`src/rtl/flag_arbiter.sv`:
```
// Two-requester round-robin arbiter in front of one shared zero/equality
// checker pair; one operation in flight, result held until the consumer takes it.

module check_zero32 (
  input  logic [31:0] a,
  output logic        z
);
  assign z = (a == 32'd0);
endmodule

module check_equal32 (
  input  logic [31:0] a,
  input  logic [31:0] b,
  output logic        eq
);
  assign eq = (a == b);
endmodule

module flag_arbiter #(
  parameter logic PRIO_RESET = 1'b0
) (
  input  logic        clk,
  input  logic        rst_n,
  input  logic        req0_valid,
  input  logic [31:0] req0_x,
  input  logic [31:0] req0_y,
  output logic        req0_ready,
  input  logic        req1_valid,
  input  logic [31:0] req1_x,
  input  logic [31:0] req1_y,
  output logic        req1_ready,
  output logic        rsp_valid,
  output logic        rsp_id,
  output logic        rsp_zero,
  output logic        rsp_equal,
  input  logic        rsp_ready,
  output logic        busy
);

  typedef enum logic [1:0] {IDLE, EVAL, RESP} state_t;

  state_t      state_q, state_d;
  logic [31:0] x_q, y_q;
  logic        id_q, zero_q, eq_q, prio_q;
  logic        gnt_id, req_hs, rsp_hs;
  logic        chk_zero, chk_eq;

  // A lone requester wins outright; the pointer only breaks ties.
  assign gnt_id = (req0_valid && req1_valid) ? prio_q : req1_valid;
  // rst_n gates the readies so nothing looks accepted while reset is held.
  assign req_hs = rst_n && (state_q == IDLE) && (req0_valid || req1_valid);
  assign rsp_hs = (state_q == RESP) && rsp_ready;

  assign req0_ready = req_hs && !gnt_id;
  assign req1_ready = req_hs &&  gnt_id;

  check_zero32  u_zero (.a(x_q), .z(chk_zero));
  check_equal32 u_eq   (.a(x_q), .b(y_q), .eq(chk_eq));

  always_comb begin
    state_d = state_q;
    case (state_q)
      IDLE:    if (req_hs) state_d = EVAL;
      EVAL:    state_d = RESP;
      RESP:    if (rsp_hs) state_d = IDLE;
      default: state_d = IDLE;
    endcase
  end

  always_ff @(posedge clk or negedge rst_n) begin
    if (!rst_n) begin
      state_q <= IDLE;
      x_q     <= '0;
      y_q     <= '0;
      id_q    <= 1'b0;
      zero_q  <= 1'b0;
      eq_q    <= 1'b0;
      prio_q  <= PRIO_RESET;
    end else begin
      state_q <= state_d;
      if (req_hs) begin
        x_q  <= gnt_id ? req1_x : req0_x;
        y_q  <= gnt_id ? req1_y : req0_y;
        id_q <= gnt_id;
      end
      if (state_q == EVAL) begin
        zero_q <= chk_zero;
        eq_q   <= chk_eq;
      end
      if (rsp_hs) prio_q <= ~id_q;
    end
  end

  assign rsp_valid = (state_q == RESP);
  assign rsp_id    = id_q;
  assign rsp_zero  = zero_q;
  assign rsp_equal = eq_q;
  assign busy      = (state_q != IDLE);

endmodule
```
`config.mk`:
```
export PLATFORM = ihp-sg13g2
export DESIGN_NAME = flag_arbiter
export DESIGN_NICKNAME = d
export VERILOG_FILES = /design/src/rtl/flag_arbiter.sv
export SDC_FILE = /design/constraint.sdc
export NUM_CORES = 1
export LEC_CHECK = 0
export ABC_CLOCK_PERIOD_IN_PS = 970
export BUFFER_PORTS_ARGS = -buffer_cell sg13g2_buf_2
export CORE_UTILIZATION = 25
export CTS_CLUSTER_SIZE = 4
export DETAILED_ROUTE_END_ITERATION = 8
export PLACE_DENSITY = 0.5
export SETUP_SLACK_MARGIN = 0.1
export SLEW_MARGIN = 20
export SYNTH_ARGS = -nofsm -noshare
export SYNTH_HDL_FRONTEND = slang
export SYNTH_SLANG_ARGS = --single-unit
```
`constraint.sdc`:
```
create_clock -name clk -period 0.97 [get_ports clk]
set_input_delay 0.2425 -clock clk [delete_from_list [all_inputs] [get_ports clk]]
set_output_delay 0.2425 -clock clk [all_outputs]
set_load 0.01 [all_outputs]
```
==> results of run 1 <==
## sequential cells by signal (all words and copies together) (netlist names)
signal / cells
prio_q: 1
rsp_equal: 1
rsp_id: 1
rsp_zero: 1
state_q: 2
x_q: 32
y_q: 32
## kinds of logic (layout without fill, tap and decap cells)
| family | after synthesis | after routing | share of synthesized area [%] |
|---|---|---|---|
| AND/OR/NAND/NOR | 164 | 164 | 20.6 |
| AO/OA/AOI/OAI | 133 | 133 | 18.0 |
| flip-flops | 70 | 70 | 50.7 |
| XOR/XNOR | 32 | 32 | 6.87 |
| buffers and inverters | 31 | 315 | 3.81 |
## metrics by stage
| step | hold WS [ps] | cell area (µm²) |
|---|---|---|
| floorplan | 260 | 6870 |
| global placement | 279 | 9070 |
| detailed placement | 278 | 9070 |
| CTS | 130 | 10200 |
| global route | 142 | 11700 |
| finish | 144 | 11700 |
## routing by layer
| layer | part of all wire (%) | vias to the layer above | wire (µm) |
|---|---|---|---|
| Metal2 | 54 | 1676 | 11100 |
| Metal3 | 44 | 45 | 9070 |
| Metal5 | 0 | - | 0 |
| Metal4 | 1.9 | 0 | 399 |
| Metal1 | - | 2084 | - |
## where the power goes
part           internal (mW)  switching, mW
Sequential              5.57          0.698
Combinational           2.59           1.84
Clock                   2.55           1.07
## worst min-delay path, stage by stage
cell and delay (ps):
buf_2 60, nand2_2 30, o21ai_1 60
## synth_stat cells, types with 2 or more instances
| library cell | instances | share of area [%] |
|---|---|---|
| dfrbpq_1 | 70 | 51 |
| inv_1 | 2 | 0.16 |
| o21ai_1 | 67 | 9.0 |
| a21o_1 | 2 | 0.38 |
| xnor2_1 | 4 | 0.86 |
| xor2_1 | 28 | 6.0 |
| nand2b_1 | 3 | 0.40 |
| buf_2 | 16 | 2.1 |
| nand2_1 | 69 | 7.4 |
| nand4_1 | 4 | 0.64 |
| a21oi_1 | 64 | 8.6 |
| nor2_1 | 3 | 0.32 |
| nor4_1 | 14 | 2.3 |
| buf_1 | 12 | 1.3 |
| nor3_1 | 2 | 0.27 |
| and2_1 | 65 | 8.7 |
## worst min path at each step
stage                                  end  slack [ps]  cells past startpoint
finish                  prio_q$_DFFE_PN0P_         140                      3
floorplan               prio_q$_DFFE_PN0P_         260                      2
CTS                 state_q[1]$_DFFE_PN0P_         130                      3
global placement     rsp_equal$_DFFE_PN0P_         280                      2
global route            prio_q$_DFFE_PN0P_         140                      3
detailed placement   rsp_equal$_DFFE_PN0P_         280                      2
## placed cells by master (no fill, tap or decap)
master / n
xnor2_1: 4
buf_2: 151
buf_1: 73
a21oi_1: 62
nor4_2: 9
nand2b_1: 3
dfrbpq_2: 13
a21oi_2: 2
or4_1: 1
nand3_1: 1
buf_16: 48
o21ai_1: 67
a21o_1: 2
nor3_1: 1
and2_2: 1
and2_1: 64
nor2b_2: 1
nand4_1: 4
nand2_1: 27
nor2_2: 3
nand2_2: 42
buf_4: 1
xor2_1: 28
nor3_2: 1
or2_1: 1
nor4_1: 5
buf_8: 30
inv_1: 12
dfrbpq_1: 57
## area by class of cell
class                           instances  area (µm²)  share of cell area (%)
Timing Repair Buffer                  281        4010                    34.4
Sequential cell                        70        3450                    29.6
Multi-Input combinational cell        329        3360                    28.8
Clock buffer                           22         786                    6.73
Clock inverter                         10        54.4                   0.466
Inverter                                2        10.9                  0.0932
## timing repair
action,4_1_cts,5_1_grt
pin swaps,6,60
setup buffers,10,26
resized for setup,26,143
setup endpoints to repair,71,73
cloned,0,0
==> reports/metrics.cfg, run 1 <==
[status]
status=complete, but fails checks
violations=fanout limit, setup timing

[worst_setup_path]
path_depth=8
start_kind=flop
r2r_start=state_q[0]$_DFFE_PN0P_
r2r_slack_ps=-300
cp-end-kind=primary output
worstPathCellList=or2_1, buf_1, buf_1, buf_1, buf_1, buf_1, buf_1, buf_2
required_ps=730
r2r_end=x_q[29]$_DFFE_PN0P_
cp_common_cell=buf_1
crit_fanout=2
ff2ff_path_depth=13
endpoint=busy
cp_data_arrival_time_ps=1070
cp_top_family=buffers and inverters
startpoint=state_q[0]$_DFFE_PN0P_
slowest_stage=dfrbpq_1
max_stage_delay_ps=170
crit_type=flop to primary output
cp_num_buf_inv=7

[timing]
fin_crit_sh_pct=135
drv_fanout=1
relSlewSlack_pct=90.3
fin_tns_setup_ps=-14050
fin_skew_ps=5.38
fin_crit_ps=1310
hold_viol_final=0
worstMarginPinSlew_ps=244
fmax_mhz=762
rsz0062_at_grt=true
final-setup-viol-count=69
setup_ws_ps=-343
drv_slew=0

[drt]
drt-total-wl_um=20600
wl_per_cell_um=28.9
drtPass1Iterations=4
drcViolationCount=0
dr_total_vias=3805
avgViaCountPerCell=5.33
postRouteAntennaNets=0
first_iter_violations=185

[layout]
layout-drive-gt1-share_pct=42.3
syn_to_final_growth_pct=72.7
final_util_pct=43.8
antenna_cells=0
stdcell_count=714
nFillCells=1620
nNetsFinal=834

[power]
p_per_area_nw_per_um2=1230
ir_drop_mv=31.6
p_leak_nw=1050
total_power_mw=14.3

[yosys]
synth_area_um2=6760
syn_nets=563
ys.flop_type=dfrbpq_1
synth.distinct_cells=21
ys_seq_area_share_pct=50.7
synth_area_per_cell_um2=15.7
synth_seq_cells=70
yosys_warnings=1
synthCells=430

[global_routing]
grtUsagemetal2_pct=15.7
busiest_layer=Metal2
overflow=0
metal3_usage_pct=11.1
grt_max_degree=17
grt_pass1_wl_um=28800
track_usage_pct=6.66
antenna_found_initial=0
grtUsagemetal4_pct=0.245
first_global_vias=4090

[clocking]
cts_hold_buf=0
tritoncts=built
clock_latency_ps=300
cts_root_buffer=buf_8
cts_max_level=4
numCtsBuffers=17
clock_sinks=70
clockBufferDepth=2
clkTransAtPathRegs_ps=30

[flow_run]
max-cap-violations=0

[placement]
portBuffers=139
dp_cells=646
place_congestion=0.546
dp_slack_ps=-164
dp_hpwl_um=16400

[floorplan]
io_pins=140
die_w_um=199
die_height_um=199
fp.dieArea_um2=39800
rows=43
coreArea_um2=26700
initial_core_util_pct=25.3
taps=0

[min_path]
hold_class=input port to flop
hold_start=rsp_ready

(Power assumes the default switching activity.)
==> inputs of run 2 (changes only) <==
--- a/config.mk
+++ b/config.mk
@@ -7,10 +7,12 @@
 export LEC_CHECK = 0
 export ABC_CLOCK_PERIOD_IN_PS = 970
 export BUFFER_PORTS_ARGS = -buffer_cell sg13g2_buf_2
-export CORE_UTILIZATION = 25
+export CORE_MARGIN = 20
+export CORE_UTILIZATION = 45
 export CTS_CLUSTER_SIZE = 4
 export DETAILED_ROUTE_END_ITERATION = 8
-export PLACE_DENSITY = 0.5
+export HOLD_SLACK_MARGIN = 0.05
+export PLACE_DENSITY = 0.8
 export SETUP_SLACK_MARGIN = 0.1
 export SLEW_MARGIN = 20
 export SYNTH_ARGS = -nofsm -noshare
==> run 2 against run 1 <==
  * The run still ends with fanout limit, setup timing unresolved
  * Setup slack got worse by 3.7 ps
  * Die area down 34%
  * Register-to-register slack worse by 50 ps
  * Critical endpoint is now x_q[1]$_DFFE_PN0P_
==> reports/metrics.cfg, run 2 (synthesis results as in run 1) <==
[floorplan]
fp.dieArea_um2=26400  ; -34%
initial_core_util_pct=47.1  ; +22 points
coreArea_um2=14300  ; -46%
io_pins=140  ; unchanged
taps=0  ; unchanged
die_height_um=163  ; -18%
die_w_um=163  ; -18%
rows=31  ; -28%

[layout]
syn_to_final_growth_pct=53.4
reg_top3=x_q: 32 flops, y_q: 32 flops, state_q: 2 flops
nNetsFinal=814  ; -2.4%
nFillCells=583  ; -64%
layout_commonest_cell=buf_2
layout_common_cells=buf_2 (154), buf_1 (68), o21ai_1 (67)
stdcell_count=694  ; -2.8%
design_area_um2=10400  ; -11%
layout-drive-gt1-share_pct=37.9  ; -4.4 points
antenna_cells=0  ; unchanged

[worst_setup_path]
crit_fanout=8  ; +6
r2r_end=x_q[1]$_DFFE_PN0P_
required_ps=1180  ; +450 ps
crit_type=flop to flop
r2r_slack_ps=-350  ; -50 ps
cp-end-kind=flop
start_kind=flop
r2r_start=state_q[1]$_DFFE_PN0P_
cp_data_arrival_time_ps=1520  ; +450 ps
ff2ff_path_depth=12  ; -1

[timing]
fin_crit_sh_pct=136  ; +0.38 points
hold_viol_final=0  ; unchanged
fin_tns_setup_ps=-15720  ; -1680 ps
drv_slew=0  ; unchanged
relSlewSlack_pct=89.6  ; -0.65 points
setup_ws_ps=-347  ; -3.71 ps
fmax_mhz=759  ; -0.28%
worstMarginPinSlew_ps=260  ; +16.2 ps
fin_crit_ps=1320  ; +3.71 ps
drv_fanout=1  ; unchanged
final-setup-viol-count=72  ; +4.3%
rsz0062_at_grt=true
fin_skew_ps=12.8  ; +7.41 ps

[drt]
drcViolationCount=0  ; unchanged
wl_per_cell_um=30.7  ; +6.3%
drt-total-wl_um=21300  ; +3.3%
first_iter_violations=288  ; +56%
postRouteAntennaNets=0  ; unchanged
drtPass1Iterations=5  ; +1
avgViaCountPerCell=6.09  ; +14%
dr_total_vias=4225  ; +11%

[clocking]
clockBufferDepth=2  ; unchanged
tritoncts=built
numCtsBuffers=17  ; unchanged
clock_sinks=70  ; unchanged
cts_root_buffer=buf_4
clock_latency_ps=350  ; +50 ps
cts_max_level=4  ; unchanged
clkTransAtPathRegs_ps=40  ; about the same
cts_hold_buf=0  ; unchanged

[status]
status=complete, but fails checks
violations=fanout limit, setup timing

[power]
ir_drop_mv=17.7  ; -44%
total_power_mw=12.4  ; -14%
p_per_area_nw_per_um2=1190  ; -2.9%
p_leak_nw=357  ; -66%

[min_path]
hold_class=input port to flop
holdPathStages=3  ; unchanged
min_to=prio_q$_DFFE_PN0P_
hold_start=rsp_ready

[global_routing]
antenna_found_initial=0  ; unchanged
track_usage_pct=10.4  ; +3.7 points
grt_pass1_wl_um=30100  ; +4.5%
grt_max_degree=17  ; unchanged
first_global_vias=4256  ; +4.1%
overflow=0  ; unchanged

[placement]
dp_cells=635  ; -1.7%
dp_hpwl_um=15200  ; -7.1%
placed_area_um2=8870  ; -2.2%
portBuffers=139  ; unchanged
dp_slack_ps=-180  ; -16.4 ps
place_congestion=0.600  ; +10%

[flow_run]
max-cap-violations=0  ; unchanged

## run 2: worst max path at each step
| stage | startpoint | end |
|---|---|---|
| finish | state_q[1]$_DFFE_PN0P_ | x_q[1]$_DFFE_PN0P_ |
| detailed placement | req0_valid | x_q[8]$_DFFE_PN0P_ |
| CTS | state_q[0]$_DFFE_PN0P_ | req0_ready |
| floorplan | state_q[0]$_DFFE_PN0P_ | req0_ready |
| global placement | req0_valid | y_q[8]$_DFFE_PN0P_ |
| global route | state_q[1]$_DFFE_PN0P_ | req1_ready |
## run 2: where the power goes
group	internal (mW)	switching (mW)
sequential	5.57	0.748
combinational	2.04	1.77
clock	1.33	0.897
## run 2: what timing repair did
action,4_1_cts,5_1_grt
resized for setup,68,36
setup buffers,19,8
endpoints found under the setup margin,74,77
endpoints found under the hold margin,0,0
pin swaps,32,28
## run 2: through the flow
step	utilization, %	hold slack (ps)
3_5_place_dp	61.8	284
6_report	72.3	84.9
3_3_place_gp	61.8	283
2_1_floorplan	-	260
4_1_cts	69.6	84.0
5_1_grt	72.3	67.1
## run 2: worst max-delay path, stage by stage (launching register included)
cell and delay [ps]:
dfrbpq_1 190, or2_1 110, nor2_2 40, o21ai_1 60, buf_4 140, buf_1 100
buf_8 80, buf_8 70, buf_16 70, buf_8 70, buf_8 80, nand2_1 90
o21ai_1 80
## run 2: cell type report
type	count	area (µm²)	area share [%]
clock buffer	22	428	4.13
clock inverter	10	54.4	0.525
inverter	2	12.7	0.122
multi-input combinational	329	3260	31.4
sequential	70	3460	33.4
timing repair buffer	261	3160	30.4
## run 2: per-layer routing
| layer | GRT usage (%) | vias to the layer above | wire length (µm) |
|---|---|---|---|
| Metal5 | 0 | - | 51 |
| Metal4 | 1.40 | 5 | 1890 |
| Metal3 | 14.9 | 226 | 8430 |
| Metal2 | 27.0 | 1956 | 10900 |
| Metal1 | - | 2038 | - |
==> inputs of run 3 (changes only) <==
--- a/config.mk
+++ b/config.mk
@@ -5,14 +5,14 @@
 export SDC_FILE = /design/constraint.sdc
 export NUM_CORES = 1
 export LEC_CHECK = 0
-export ABC_CLOCK_PERIOD_IN_PS = 970
+export ABC_CLOCK_PERIOD_IN_PS = 1700
 export BUFFER_PORTS_ARGS = -buffer_cell sg13g2_buf_2
 export CORE_MARGIN = 20
 export CORE_UTILIZATION = 45
 export CTS_CLUSTER_SIZE = 4
 export DETAILED_ROUTE_END_ITERATION = 8
 export HOLD_SLACK_MARGIN = 0.05
-export PLACE_DENSITY = 0.8
+export PLACE_DENSITY = 0.77
 export SETUP_SLACK_MARGIN = 0.1
 export SLEW_MARGIN = 20
 export SYNTH_ARGS = -nofsm -noshare
==> constraint.sdc (replaced) <==
create_clock -name clk -period 1.7 [get_ports clk]
set_input_delay 0.425 -clock clk [delete_from_list [all_inputs] [get_ports clk]]
set_output_delay 0.425 -clock clk [all_outputs]
set_load 0.01 [all_outputs]
==> run 3 against run 2 <==
  * The run ends with fanout limit unresolved
  * Cell count is 10% lower
  * Power is 51% lower
  * Global-route usage is 2.1 points lower
  * Via count is 17% lower
  * Clock-buffer cell count is 5 lower
  * Clock skew is 6.1 ps lower
  * Wire length is 24% lower
  * Setup slack better by 560 ps
  * Combinational power is 65% lower
  * Design area is 17% lower
  * Critical path depth is 7 lower
  * Sequential share of layout area is 6.3 points higher
  * Largest cell class unchanged
  * Largest power group unchanged
==> reports/metrics.cfg, run 3 (synthesis results as in run 1) <==
[floorplan]
initial_core_util_pct=47.1  ; unchanged
rows=31  ; unchanged
die_height_um=163  ; unchanged
io_pins=140  ; unchanged
coreArea_um2=14300  ; unchanged
fp.dieArea_um2=26400  ; unchanged
taps=0  ; unchanged
die_w_um=163  ; unchanged

[drt]
drtPass1Iterations=4  ; -1
avgViaCountPerCell=5.60  ; -8.0%
dr_total_vias=3488  ; -17%
wl_per_cell_um=26.0  ; -15%
drt-total-wl_um=16200  ; -24%
drcViolationCount=0  ; unchanged
first_iter_violations=160  ; -44%
postRouteAntennaNets=0  ; unchanged

[flow_run]
max-cap-violations=0  ; unchanged

[worst_setup_path]
start_kind=flop
crit_fanout=4  ; -4
crit_type=flop to primary output
worstPathCellList=or2_1, nor2_1, o21ai_1, nor2_1, buf_2
max_stage_delay_ps=190  ; about the same
slowest_stage=dfrbpq_1
cp-end-kind=primary output
cp_data_arrival_time_ps=1060  ; -460 ps
cp_common_cell=nor2_1
required_ps=1270  ; +90 ps

[clocking]
cts_root_buffer=buf_4
tritoncts=built
numCtsBuffers=17  ; unchanged
clockBufferDepth=2  ; unchanged
cts_hold_buf=0  ; unchanged
clock_sinks=70  ; unchanged
clock_latency_ps=340  ; about the same
cts-resized-gates=0  ; -100%
cts_setup_buffers=0  ; -19
clkTransAtPathRegs_ps=30  ; about the same
cts_max_level=4  ; unchanged

[timing]
fin_crit_sh_pct=87.6
rsz0062_at_grt=true
hold_ws_ps=281  ; +196 ps
worstMarginPinSlew_ps=233  ; -27.1 ps
fmax_mhz=672
fin_tns_setup_ps=0  ; +15,720 ps
drv_slew=0  ; unchanged
hold_viol_final=0  ; unchanged
fin_crit_ps=1490
final-setup-viol-count=0  ; -100%
relSlewSlack_pct=90.7  ; +1.1 points
drv_fanout=1  ; unchanged
fin_skew_ps=6.73  ; -6.06 ps

[global_routing]
track_usage_pct=8.31  ; -2.1 points
grt_pass1_wl_um=24400  ; -19%
grt_max_degree=17  ; unchanged
overflow=0  ; unchanged
antenna_found_initial=0  ; unchanged
first_global_vias=3684  ; -13%

[power]
p_leak_nw=408  ; +14%
total_power_mw=6.04  ; -51%
ir_drop_mv=10.4  ; -41%
p_per_area_nw_per_um2=699  ; -41%

[placement]
place_congestion=0.589  ; -2.0%
portBuffers=139  ; unchanged
dp_hpwl_um=13900  ; -8.6%
placed_area_um2=8190  ; -7.6%

[min_path]
hold_class=input port to flop

[layout]
nNetsFinal=748  ; -8.1%
final_util_pct=60.2  ; -12 points
reg_top3=x_q: 32 flops, y_q: 32 flops, state_q: 2 flops
layout-drive-gt1-share_pct=26.0  ; -12 points
design_area_um2=8640  ; -17%
syn_to_final_growth_pct=27.8
layout_commonest_cell=buf_2
layout_common_cells=buf_2 (144), dfrbpq_1 (70), nand2_1 (69)
nFillCells=784  ; +34%
antenna_cells=0  ; unchanged

[status]
violations=fanout limit
status=complete, but fails checks

run 3: cell count changes in the layout (fill, tap and decap cells not counted), sizes merged:
cell  before  now
buf      283  212
run 3: area by class of cell:
cell class,instances,area (µm²),area share (%)
clock buffers,17,392,4.54
multi-input cells,329,3080,35.6
inverters,2,10.9,0.126
flip-flops and latches,70,3430,39.7
clock inverters,10,54.4,0.630
repair buffers,195,1680,19.4
run 3: report_power, final:
part / internal, mW / total (mW) / switching (mW)
registers: 3.15 / 3.54 / 0.394
clock network: 0.726 / 1.17 / 0.446
logic: 0.647 / 1.33 / 0.680
total: 4.52 / 6.04 / 1.52
run 3: path summary, 6_finish.rpt:
path	slack [ps]	startpoint	end	cells after the start
max	210	state_q[0]$_DFFE_PN0P_	req1_ready	5
min	280	rsp_ready	prio_q$_DFFE_PN0P_	3
max reg2reg	400	state_q[0]$_DFFE_PN0P_	x_q[6]$_DFFE_PN0P_	9
min reg2reg	290	prio_q$_DFFE_PN0P_	prio_q$_DFFE_PN0P_	2
max in group asynchronous	460	rst_n	y_q[1]$_DFFE_PN0P_	5
min in group asynchronous	300	rst_n	state_q[1]$_DFFE_PN0P_	1
run 3: stage by stage:
step                cells  setup WS, ps
floorplan             430           335
global placement      596           167
detailed placement    596           132
CTS                   623           178
global route          623          97.1
finish                623           211
run 3: per-layer routing:
metal / wire, µm / global-route usage [%]
Metal5: 0 / 0
Metal4: 157 / 0
Metal3: 6950 / 13.0
Metal2: 9110 / 21.2
run 3: critical path: cells and delay by family, from the launching register on:
kind | cells | cell delay, ps
compound gates | 1 | 130
buf+inv | 1 | 110
flops | 1 | 190
simple gates | 3 | 300
